<file path="src/rtl/shared_net_arbiter.sv">
// Round-robin owner arbiter for one shared tri/triand net: one-hot registered drive enables,
// bounded hold time and turnaround gaps. Define SNA_CONTENTION_CHECK_EN for the bus_mon X/Z monitor.
//
// state  | meaning
// S_IDLE | bus released, arbitrating pending requests from the round-robin pointer
// S_OWN  | one requester owns the net and drives it
// S_TURN | all drivers released for TURN cycles before the next grant
module shared_net_arbiter #(
   parameter int NREQ     = 4,
   parameter int DW       = 8,
   parameter int MAX_HOLD = 4,
   parameter int TURN     = 1
) (
   input  logic                  clk,
   input  logic                  rst,
   input  logic [NREQ-1:0]       req,
   input  logic [NREQ-1:0]       done,
   output logic [NREQ-1:0]       gnt,
   output logic [NREQ-1:0]       drv_en,
   output logic [$clog2(NREQ)-1:0] grant_id,
   output logic                  bus_busy,
   output logic                  timeout
`ifdef SNA_CONTENTION_CHECK_EN
   ,
   input  logic [DW-1:0]         bus_mon,
   output logic                  bus_err
`endif
);

   localparam int IW = $clog2(NREQ);
   localparam int HW = (MAX_HOLD < 3) ? 2 : $clog2(MAX_HOLD + 1);
   localparam int TW = (TURN > 1) ? $clog2(TURN) : 1;

   typedef enum logic [1:0] {S_IDLE, S_OWN, S_TURN} state_t;

   state_t          state_q, state_d;
   logic [NREQ-1:0] gnt_q, gnt_d;
   logic [IW-1:0]   owner_q, owner_d;
   logic [IW-1:0]   ptr_q, ptr_d;
   logic [HW-1:0]   hold_q, hold_d;
   logic [TW-1:0]   turn_q, turn_d;
   logic            timeout_q, timeout_d;
   logic            busy_q;

   logic            found;
   logic [IW-1:0]   win;
   logic [IW:0]     idx;
   logic            rel_done;
   logic            rel_limit;

   // First pending request at or after the pointer, wrapping modulo NREQ.
   always_comb begin
      found = 1'b0;
      win   = '0;
      idx   = '0;
      for (int i = 0; i < NREQ; i++) begin
         idx = {1'b0, ptr_q} + (IW+1)'(i);
         if (idx >= (IW+1)'(NREQ)) idx = idx - (IW+1)'(NREQ);
         if (!found && req[idx[IW-1:0]]) begin
            found = 1'b1;
            win   = idx[IW-1:0];
         end
      end
   end

   assign rel_done  = done[owner_q] | ~req[owner_q];
   assign rel_limit = (MAX_HOLD != 0) && (hold_q == HW'(MAX_HOLD));

   always_comb begin
      state_d   = state_q;
      gnt_d     = gnt_q;
      owner_d   = owner_q;
      ptr_d     = ptr_q;
      hold_d    = hold_q;
      turn_d    = turn_q;
      timeout_d = 1'b0;
      case (state_q)
         S_IDLE: begin
            if (found) begin
               gnt_d      = '0;
               gnt_d[win] = 1'b1;
               owner_d    = win;
               hold_d     = HW'(1);
               state_d    = S_OWN;
            end
         end
         S_OWN: begin
            if (rel_done || rel_limit) begin
               gnt_d     = '0;
               ptr_d     = (owner_q == IW'(NREQ - 1)) ? '0 : owner_q + 1'b1;
               hold_d    = '0;
               turn_d    = TW'(TURN - 1);
               // A voluntary release wins over a coincident hold-limit expiry.
               timeout_d = rel_limit && !rel_done;
               state_d   = S_TURN;
            end else if (hold_q != '1) begin
               hold_d = hold_q + 1'b1;
            end
         end
         S_TURN: begin
            if (turn_q == '0) state_d = S_IDLE;
            else              turn_d  = turn_q - 1'b1;
         end
         default: begin
            gnt_d   = '0;
            state_d = S_IDLE;
         end
      endcase
   end

   always_ff @(posedge clk or posedge rst) begin
      if (rst) begin
         state_q   <= S_IDLE;
         gnt_q     <= '0;
         owner_q   <= '0;
         ptr_q     <= '0;
         hold_q    <= '0;
         turn_q    <= '0;
         timeout_q <= 1'b0;
         busy_q    <= 1'b0;
      end else begin
         state_q   <= state_d;
         gnt_q     <= gnt_d;
         owner_q   <= owner_d;
         ptr_q     <= ptr_d;
         hold_q    <= hold_d;
         turn_q    <= turn_d;
         timeout_q <= timeout_d;
         busy_q    <= |gnt_d;
      end
   end

   assign gnt      = gnt_q;
   assign drv_en   = gnt_q;
   assign grant_id = owner_q;
   assign bus_busy = busy_q;
   assign timeout  = timeout_q;

`ifdef SNA_CONTENTION_CHECK_EN
   logic bus_err_q;

   // The first owned cycle is skipped: the new driver's enable is only just settling on the net.
   always_ff @(posedge clk or posedge rst) begin
      if (rst) begin
         bus_err_q <= 1'b0;
      end else if (state_q == S_OWN && hold_q >= HW'(2) && ((^bus_mon) === 1'bx)) begin
         bus_err_q <= 1'b1;
      end
   end

   assign bus_err = bus_err_q;
`else
   // DW only sizes bus_mon; referenced here so the default build still elaborates it.
   if (DW < 1) begin : g_dw_invalid
   end
`endif

endmodule
</file>
<file path="config.mk">
export PLATFORM = ihp-sg13g2
export DESIGN_NAME = shared_net_arbiter
export DESIGN_NICKNAME = d
export VERILOG_FILES = /design/src/rtl/shared_net_arbiter.sv
export SDC_FILE = /design/constraint.sdc
export NUM_CORES = 1
export LEC_CHECK = 0
export ABC_CLOCK_PERIOD_IN_PS = 2200
export BUFFER_PORTS_ARGS = -buffer_cell sg13g2_buf_2
export CORE_AREA = 20 20 83 86
export CTS_BUF_LIST = sg13g2_buf_8
export DETAILED_ROUTE_END_ITERATION = 8
export DIE_AREA = 0 0 103 106
export PLACE_DENSITY_LB_ADDON = 0.12
export RECOVER_POWER = 50
export SLEW_MARGIN = 40
export SYNTH_ARGS = -nofsm -noshare
export SYNTH_HDL_FRONTEND = slang
export SYNTH_SLANG_ARGS = --single-unit
</file>
<file path="constraint.sdc">
create_clock -name clk -period 2.2 [get_ports clk]
set_input_delay 0.22 -clock clk [delete_from_list [all_inputs] [get_ports clk]]
set_output_delay 0.22 -clock clk [all_outputs]
set_load 0.02 [all_outputs]
</file>
Yosys cells after proc, flatten, opt, wreduce, memory -nomap -nowiden --
Cells that the tools add are included.
Word-level totals: register bits after elaboration 16, output and inout port bits 12, logic and storage cells 102
Operators by class: $add $sub $neg 10, $lt $le $gt $ge 11, eq/ne operators 9, muxes and demuxes 43, bitwise gates (word level) 2, reductions and logical operators 19
Operators with widths (number):
- 2-bit two-way mux | 12
- 2-bit by 3-bit < comparator with 1-bit output, second input constant | 6
- 1-bit two-way mux | 15
- 1-bit binary-select mux with 2-bit select | 6
- 4-bit case mux with 3 select lines | 1
- 3-bit greater-or-equal comparator, second input constant | 3
- 3-bit two-way mux | 3
- 4-bit two-way mux | 2
- 2-bit by 1-bit subtractor with 2-bit output, second input constant | 4
- 2-bit by 2-bit adder with 3-bit output, second input constant | 2
- 2-bit != test, second input constant | 3
- 3-bit != test, second input constant | 2
- 2-bit case mux with 3 select lines | 1
- 3-bit case mux with 2 select lines | 1
- 2-bit AND reduction | 3
- 3-bit AND reduction | 2
- 1-bit logical AND | 5
- 2-bit equality test, second input constant | 2
- 1-bit logical NOT | 4
- 2-bit nonzero test | 2
- 4-bit OR reduction | 1
- 2-bit by 1-bit adder with 3-bit output, second input constant | 1
- 3-bit by 1-bit adder with 3-bit output, second input constant | 1
- 3-bit equality test, second input constant | 1
- 11 further kinds | 11

Logic depth before layout (Yosys ltp) --
Gate-level depths: netlist of run 1.
depth after elaboration 21, gate-level depth with buffers 5, mapped depth without buffers 4

Least setup slack after synthesis of run 1 --
No wires, ideal clock.
path type reg-to-reg, start point register owner_q[0] (netlist: grant_id[0]), end point register ptr_q[1], setup time 0.122 ns, arrival 0.864 ns, data required time 2.078 ns, setup slack 1.214 ns, stages on the path, launching flop included 6, buffers on the path 1, period minus slack after synthesis 0.986 ns, cell sequence dfrbpq_1 inv_8 mux4_1 buf_8 a21oi_2 mux2_1
On the way: word-level cells in the longest chain between the ends 6, elaborated cells between the ends (all ways) 11, those cells by class add/sub: 1; eq/ne: 1; mux: 5; bitwise: 2; reduce/logical: 2
RTL lines:
- start: declaration | RTL line 38 | logic [IW-1:0] owner_q, owner_d;
- start signal: assignment | RTL line 124 | owner_q <= owner_d;
- 1-bit binary-select mux with 2-bit select | RTL line 66 | assign rel_done = done[owner_q] | ~req[owner_q];
- 1-bit two-way mux (not written as such) | RTL line 66
- 1-bit NOT | RTL line 66
- 1-bit bitwise OR | RTL line 66
- 1-bit logical OR | RTL line 88 | if (rel_done || rel_limit) begin
- 2-bit AND reduction (no line)
- end signal: assignment | RTL line 125 | ptr_q <= ptr_d;
- end: declaration | RTL line 39 | logic [IW-1:0] ptr_q, ptr_d;
Several ways; a longest one is shown, not always the timed one. The select of a mux whose other input is x is not followed. A chain may end at the register's enable or synchronous reset.

Worst setup path after layout of run 1 --
start point register owner_q[0] (netlist: grant_id[0]), end point register state_q[0]
On the way: word-level cells in the longest chain between the ends 7, elaborated cells between the ends (all ways) 9, those cells by class eq/ne: 1; mux: 4; bitwise: 2; reduce/logical: 2
RTL lines:
- 1-bit binary-select mux with 2-bit select | RTL line 66
- 1-bit two-way mux (not written as such) | RTL line 66
- 1-bit NOT | RTL line 66
- 1-bit bitwise OR * | RTL line 66
- 1-bit logical OR * | RTL line 88
- 2-bit != test (no line) *
- 3-bit AND reduction (no line) *
- end signal: assignment | RTL line 122 | state_q <= state_d;
- end: declaration | RTL line 36 | state_t state_q, state_d;
Mark *: on every way between the ends. The rest lies on a longest branch, timed or not. The select of a mux whose other input is x is not followed.

==> qor.yml, run 1 <==
run_status:
  status: "finished clean"
logic_synthesis:
  synth_flop_cell: "dfrbpq_1"
  synth_commonest_cells: "dfrbpq_1, a21oi_1, nor2_1, inv_1, nor2b_1"
  post-synth-top-count-cell: "dfrbpq_1"
  synth.avg_cell_area_um2: 15.25
  netlist_area_mm2: 0.001724
  synth_cells: 113
  seq_area_frac_synth: 0.4264
  syn_nets: 123
  synth_seq_cells: 15
  yosysWarnings: 1
  synthTopCellsByArea: "dfrbpq_1, a21oi_1, nor2_1"
  yosysTopAreaCellShare: 0.4264
  synth_largest_area_cell: "dfrbpq_1"
  synth.distinct_cells: 28
sta:
  rsz0062_at_grt: "false"
  fmax_mhz: 927.5
  period_share: 0.4901
  drv_fanout: 0
  whs_ns: 0.3082
  hold_violations: 0
  slew_headroom: 0.9085
  setup_viol: 0
  tns_ns: 0
  finalMaxSlewViolations: 0
  fin_crit_ns: 1.078
  finClkSkew_ns: 0.002679
  worstMarginPinSlew_ns: 0.2293
clock_tree:
  numCtsBuffers: 5
  htreeDepth: 2
  cts_tree: "done"
  cts_setup_buffers: 0
  root_buffer: "buf_8"
  cts_resized: 0
  cts_buffer_depth: 2
  path_clk_slew_ns: 0.02
  insertion_delay_ns: 0.14
  clock_sinks: 15
  hold_buffers: 0
detailed_routing:
  drt-pass1-iter-count: 4
  via_per_inst: 6.086
  vias: 846
  routed_wl_um: 3189
  avgRoutedWirePerCell_um: 22.94
  drc: 0
  drt-initial-drc-count: 50
  antenna_left: 0
worst_setup_path:
  r2r-start: "grant_id[0]"
  cp-end-kind: "register"
  crit_start: "grant_id[0]"
  reg2reg_depth: 5
  worstPathRequired_ns: 2.22
  r2r_end: "state_q[0]"
  arrival_ns: 1.10
  cp_slowest_cell: "dfrbpq_1"
  crit_type: "register to register"
  crit_path_start_kind: "register"
  crit_chain: "inv_8 -> mux4_1 -> buf_1 -> and2_1 -> a21o_1"
  critPathMaxFanout: 8
  r2r_slack_ns: 1.12
  slowest_delay_ns: 0.25
hold_path:
  hp-start: "hold_q[2]"
  min_path_type: "register to register"
  min_delay_path_depth: 2
  hold_end: "hold_q[2]"
floorplan:
  chipWidth_um: 103
  rows: 16
  core_area_mm2: 0.003774
  tap_cells: 0
  floorplan.initialDensity: 0.4567
  ioPinCount: 22
  dieArea_mm2: 0.01092
  die_h_um: 106
power:
  ir_worst_vdd_uv: 2953
  power_leakage_nw: 118.4
  pwr_density_cell_mw_per_mm2: 650.1
placement:
  place_congestion: 0.5529
  dp_hpwl_um: 2572
  port-buffer-count: 21
grt:
  grt_max_degree: 9
  track_usage: 0.04402
  first_global_vias: 874
  grt_overflow: 0
  grt_pass1_wl_um: 5169
  antenna_found_initial: 0
finish:
  area_growth_pct: 15.16
  antenna_cells: 0
  nets: 150
  drive_gt1_frac: 0.1295
flow_run:
  maxCapViolations: 0
-- kinds of logic (layout without fill, tap and decap cells) --
kind of cell | count (synthesis) | after routing | share of synthesized area
buffers and inverters | 16 | 42 | 0.07790
AND/OR/NAND/NOR | 46 | 46 | 0.2463
XOR/XNOR | 1 | 1 | 0.008422
flip-flops | 15 | 15 | 0.4264
AO/OA/AOI/OAI | 31 | 31 | 0.1873
multiplexers | 4 | 4 | 0.05369
-- state kept, by name, indices dropped and copies added (netlist names) --
register and cells:
drv_en 4, hold_q 3, grant_id 2, ptr_q 2, state_q 2, bus_busy 1, timeout 1
-- critical path, delay by kind of cell, from the launching register on --
family	cells	cell delay [ns]
AND/OR/NAND/NOR	1	0.13
buffers and inverters	2	0.23
AO/OA/AOI/OAI	1	0.10
flip-flops	1	0.25
multiplexers	1	0.24
-- area by class of cell --
class / count / area [um^2]
clock buffers: 5 / 117.9
inverters: 10 / 67.13
flip-flops and latches: 15 / 734.8
clock inverters: 1 / 5.443
multi-input cells: 82 / 854.6
fillers: 238 / 1789
repair buffers: 26 / 205.0
-- how the worst max path moves through the flow --
stage,cells past startpoint,end
after global placement,6,state_q[0]
after detailed placement,6,state_q[0]
after global routing,5,hold_q[1]
after floorplan,5,ptr_q[1]
final,5,state_q[0]
after CTS,5,state_q[0]
-- power breakdown --
group	internal, mW	switching (mW)	total (mW)
Clock	0.168	0.0748	0.243
Sequential	0.523	0.0683	0.591
Combinational	0.196	0.260	0.456
-- per-layer routing --
metal / vias up / routed length (um) / global-route usage / part of all wire
Metal3: 15 / 1376 / 0.06616 / 0.43
Metal1: 454 / - / - / -
Metal5: - / 0 / 0 / 0
Metal4: 0 / 65 / 0 / 0.020
Metal2: 377 / 1747 / 0.1177 / 0.55
-- placed cells by master (no fill, tap or decap), types with 2 or more instances in the layout --
master and n:
mux2_1 3, nand3b_1 4, a21oi_1 12, buf_8 5, nor2_1 11, inv_1 10, and3_1 2, buf_1 17
a22oi_1 4, nand2_1 7, o21ai_1 7, nor2b_1 8, nand2b_1 3, buf_2 9, a21o_1 5, nor4_1 2
dfrbpq_1 15, a221oi_1 2, nand3_1 4
-- per-stage QoR --
stage | area, um^2 | cells | util | total power, mW | setup slack [ns]
floorplan | 1724 | 113 | - | 0.9506 | 1.214
detailed placement | 1883 | 133 | 0.4990 | 1.077 | 1.018
finish | 1985 | 139 | 0.5260 | 1.290 | 1.122
CTS | 2007 | 139 | 0.5317 | 1.324 | 1.119
global route | 1985 | 139 | 0.5260 | 1.370 | 1.057
global placement | 1883 | 133 | 0.4990 | 1.074 | 1.030
(Power assumes the default switching activity.)
==> run 2: changes to the inputs <==
- ABC_AREA: not set -> 1
- ABC_CLOCK_PERIOD_IN_PS: 2200 -> 1100
- clock period: 2.2 -> 1.1 ns (I/O delays scaled with it)
==> qor.yml, run 2 <==
grt:
  first_global_vias: 1068  # +22%
  grt_max_degree: 9  # unchanged
  track_usage: 0.05163  # +0.007610
  grt_pass1_wl_um: 6163  # +19%
  antenna_found_initial: 0  # unchanged
  grt_overflow: 0  # unchanged
sta:
  worstMarginPinSlew_ns: 0.2146  # -0.01477 ns
  whs_ns: 0.3167  # +0.008475 ns
  tns_ns: -0.7477  # -0.7477 ns
  hold_violations: 0  # unchanged
  slew_headroom: 0.9144  # +0.005892
  drv_fanout: 0  # unchanged
  rsz0062_at_grt: "true"
  setup_viol: 11  # +11
  fmax_mhz: 811.9  # -12%
  fin_crit_ns: 1.232  # +0.1536 ns
  finalMaxSlewViolations: 0  # unchanged
  finClkSkew_ns: 0.002287  # -0.0003928 ns
  setup_slack_ns: -0.1317  # -1.254 ns
  period_share: 1.120  # +0.6297
placement:
  port-buffer-count: 21  # unchanged
  place_congestion: 0.5275  # -4.6%
  dp_hpwl_um: 2828  # +10%
worst_setup_path:
  crit_chain: "buf_8 -> xnor2_1 -> buf_2 -> nor2_2 -> nor2_2 -> nand2_1 -> nand3_1 -> nand2_2 -> nand3_1 -> nand2_2 -> nor2_1 -> nand2_1"
  critPathMaxFanout: 5  # -3
  arrival_ns: 1.25  # +0.15 ns
  cp-end-kind: "register"
  crit_cells: 12  # +7
  crit_start: "ptr_q[0]"
  cp_num_buf_inv: 2  # unchanged
  crit_path_start_kind: "register"
  r2r_slack_ns: -0.13  # -1.25 ns
  crit_type: "register to register"
  worstPathRequired_ns: 1.12  # -1.10 ns
  slowest_delay_ns: 0.24  # about the same
  cp_slowest_cell: "dfrbpq_2"
  r2r-start: "ptr_q[0]"
  endpoint: "bus_busy"
  crit_family: "simple AND/OR/NAND/NOR gates"
  reg2reg_depth: 12  # +7
  r2r_end: "bus_busy"
clock_tree:
  htreeDepth: 2  # unchanged
  cts_tree: "done"
  cts_buffer_depth: 2  # unchanged
  root_buffer: "buf_8"
  insertion_delay_ns: 0.14  # about the same
  clock_sinks: 15  # unchanged
  hold_buffers: 0  # unchanged
  path_clk_slew_ns: 0.02  # about the same
  numCtsBuffers: 5  # unchanged
floorplan:
  dieArea_mm2: 0.01092  # unchanged
  tap_cells: 0  # unchanged
  die_h_um: 106  # unchanged
  chipWidth_um: 103  # unchanged
  rows: 16  # unchanged
  floorplan.initialDensity: 0.5019  # +0.04519
  ioPinCount: 22  # unchanged
  core_area_mm2: 0.003774  # unchanged
finish:
  nets: 220  # +47%
  final_common_cell: "nand2_1"
  area_growth_pct: 35.73
  fillers: 204  # -14%
  drive_gt1_frac: 0.3886  # +0.2591
  final_cell_mix: "nand2_1, buf_1, nand2_2"
  largest_register_ffs: 4  # unchanged
  antenna_cells: 0  # unchanged
logic_synthesis:
  synth.avg_cell_area_um2: 12.30  # -19%
  yosysTopAreaCellShare: 0.3879  # -0.03842
  seq_area_frac_synth: 0.3879  # -0.03842
  synth.distinct_cells: 21  # -25%
  netlist_area_mm2: 0.001894  # +9.9%
  synth_largest_area_cell: "dfrbpq_1"
  synthTopCellsByArea: "dfrbpq_1, nand2_1, nor2_1"
  synth_commonest_cells: "nand2_1, nor2_1, dfrbpq_1, inv_1, nand2_2"
  synth_cells: 154  # +36%
  yosysWarnings: 1  # unchanged
  synth_seq_cells: 15  # unchanged
  synth_flop_cell: "dfrbpq_1"
  post-synth-top-count-cell: "nand2_1"
  syn_nets: 164  # +33%
hold_path:
  min_path_type: "register to register"
  hp-start: "drv_en[3]"
detailed_routing:
  drt-initial-drc-count: 62  # +24%
  metal4RoutedLength_um: 174  # +170%
  vias: 1113  # +32%
  drt-pass1-iter-count: 4  # unchanged
  avgRoutedWirePerCell_um: 18.36  # -20%
  antenna_left: 0  # unchanged
  routed-wl-metal3_um: 1569  # +14%
  metal2Wirelength_um: 2129  # +22%
  routed_wl_um: 3873  # +21%
  via_per_inst: 5.275  # -13%
  drc: 0  # unchanged
  dr.max_layer_used: "Metal4"
power:
  power_leakage_nw: 90.96  # -23%
  ir_worst_vdd_uv: 13140  # +340%
  pwr_density_cell_mw_per_mm2: 1361  # +110%
run_status:
  status: "finished with violations"
  failed_checks: "setup timing"
flow_run:
  maxCapViolations: 0  # unchanged
==> run 2: cell count changes after synthesis, sizes merged, moves of 3 or more <==
cell / before / now
nand3: 4 / 8
inv: 10 / 18
nor2b: 9 / 0
a21o: 5 / 1
nor2: 11 / 23
a21oi: 13 / 6
nand3b: 4 / 0
mux2: 3 / 0
nand2: 7 / 58
a22oi: 4 / 0
==> run 2: worst min-delay path, cell delays in order, from the launching register on <==
cell and delay [ns]:
dfrbpq_1 0.18, nand2_2 0.04, nand2_2 0.05
==> run 2: cell families (layout without fill, tap and decap cells) <==
| kind of cell | after synthesis | after routing | share of synthesized area |
|---|---|---|---|
| compound gates | 15 | 15 | 0.07471 |
| xor+xnor | 3 | 3 | 0.02299 |
| buf+inv | 23 | 80 | 0.08333 |
| flops | 15 | 15 | 0.3879 |
| simple gates | 98 | 98 | 0.4310 |
==> run 2: worst min-delay path by stage <==
stage                     end  slack (ns)  cells past startpoint
floorplan             timeout        0.29                      2
global placement    drv_en[3]        0.31                      2
detailed placement    timeout        0.31                      2
CTS                 drv_en[1]        0.32                      2
global route        drv_en[0]        0.34                      2
finish              drv_en[3]        0.32                      2
==> run 2: per-layer routing <==
| layer | vias to the layer above | GRT usage |
|---|---|---|
| Metal2 | 481 | 0.1389 |
| Metal3 | 28 | 0.07702 |
| Metal5 | - | 0 |
| Metal4 | 0 | 0 |
| Metal1 | 604 | - |
==> run 2: report_power, final <==
part / internal [mW] / switching [mW]
Sequential: 1.05 / 0.112
Clock: 0.342 / 0.156
Combinational: 0.786 / 1.06
==> run 2: layout make-up <==
class                   instances  area, um^2  share of cell area
clock buffers                   5       117.9             0.04587
clock inverters                 3       16.33            0.006351
inverters                      18       110.7             0.04305
multi-input cells             116        1100              0.4277
flip-flops and latches         15       738.5              0.2872
repair buffers                 54       488.1              0.1898
==> run 2: through the flow <==
step | utilization | instance area (um^2) | instances | total power, mW | worst slack [ns]
after floorplan | - | 1896 | 154 | 2.175 | 0.005068
after global placement | 0.5889 | 2223 | 195 | 2.604 | -0.08955
after detailed placement | 0.5889 | 2223 | 195 | 2.636 | -0.1176
after CTS | 0.6428 | 2426 | 206 | 3.258 | -0.06175
after global routing | 0.6813 | 2571 | 211 | 3.775 | -0.2474
final | 0.6813 | 2571 | 211 | 3.500 | -0.1317
==> run 2: what timing repair did <==
| item | CTS | global route |
|---|---|---|
| setup buffers | 3 | 7 |
| setup endpoints to repair | 10 | 12 |
| gates resized for setup | 11 | 26 |
| pin swaps | 11 | 18 |
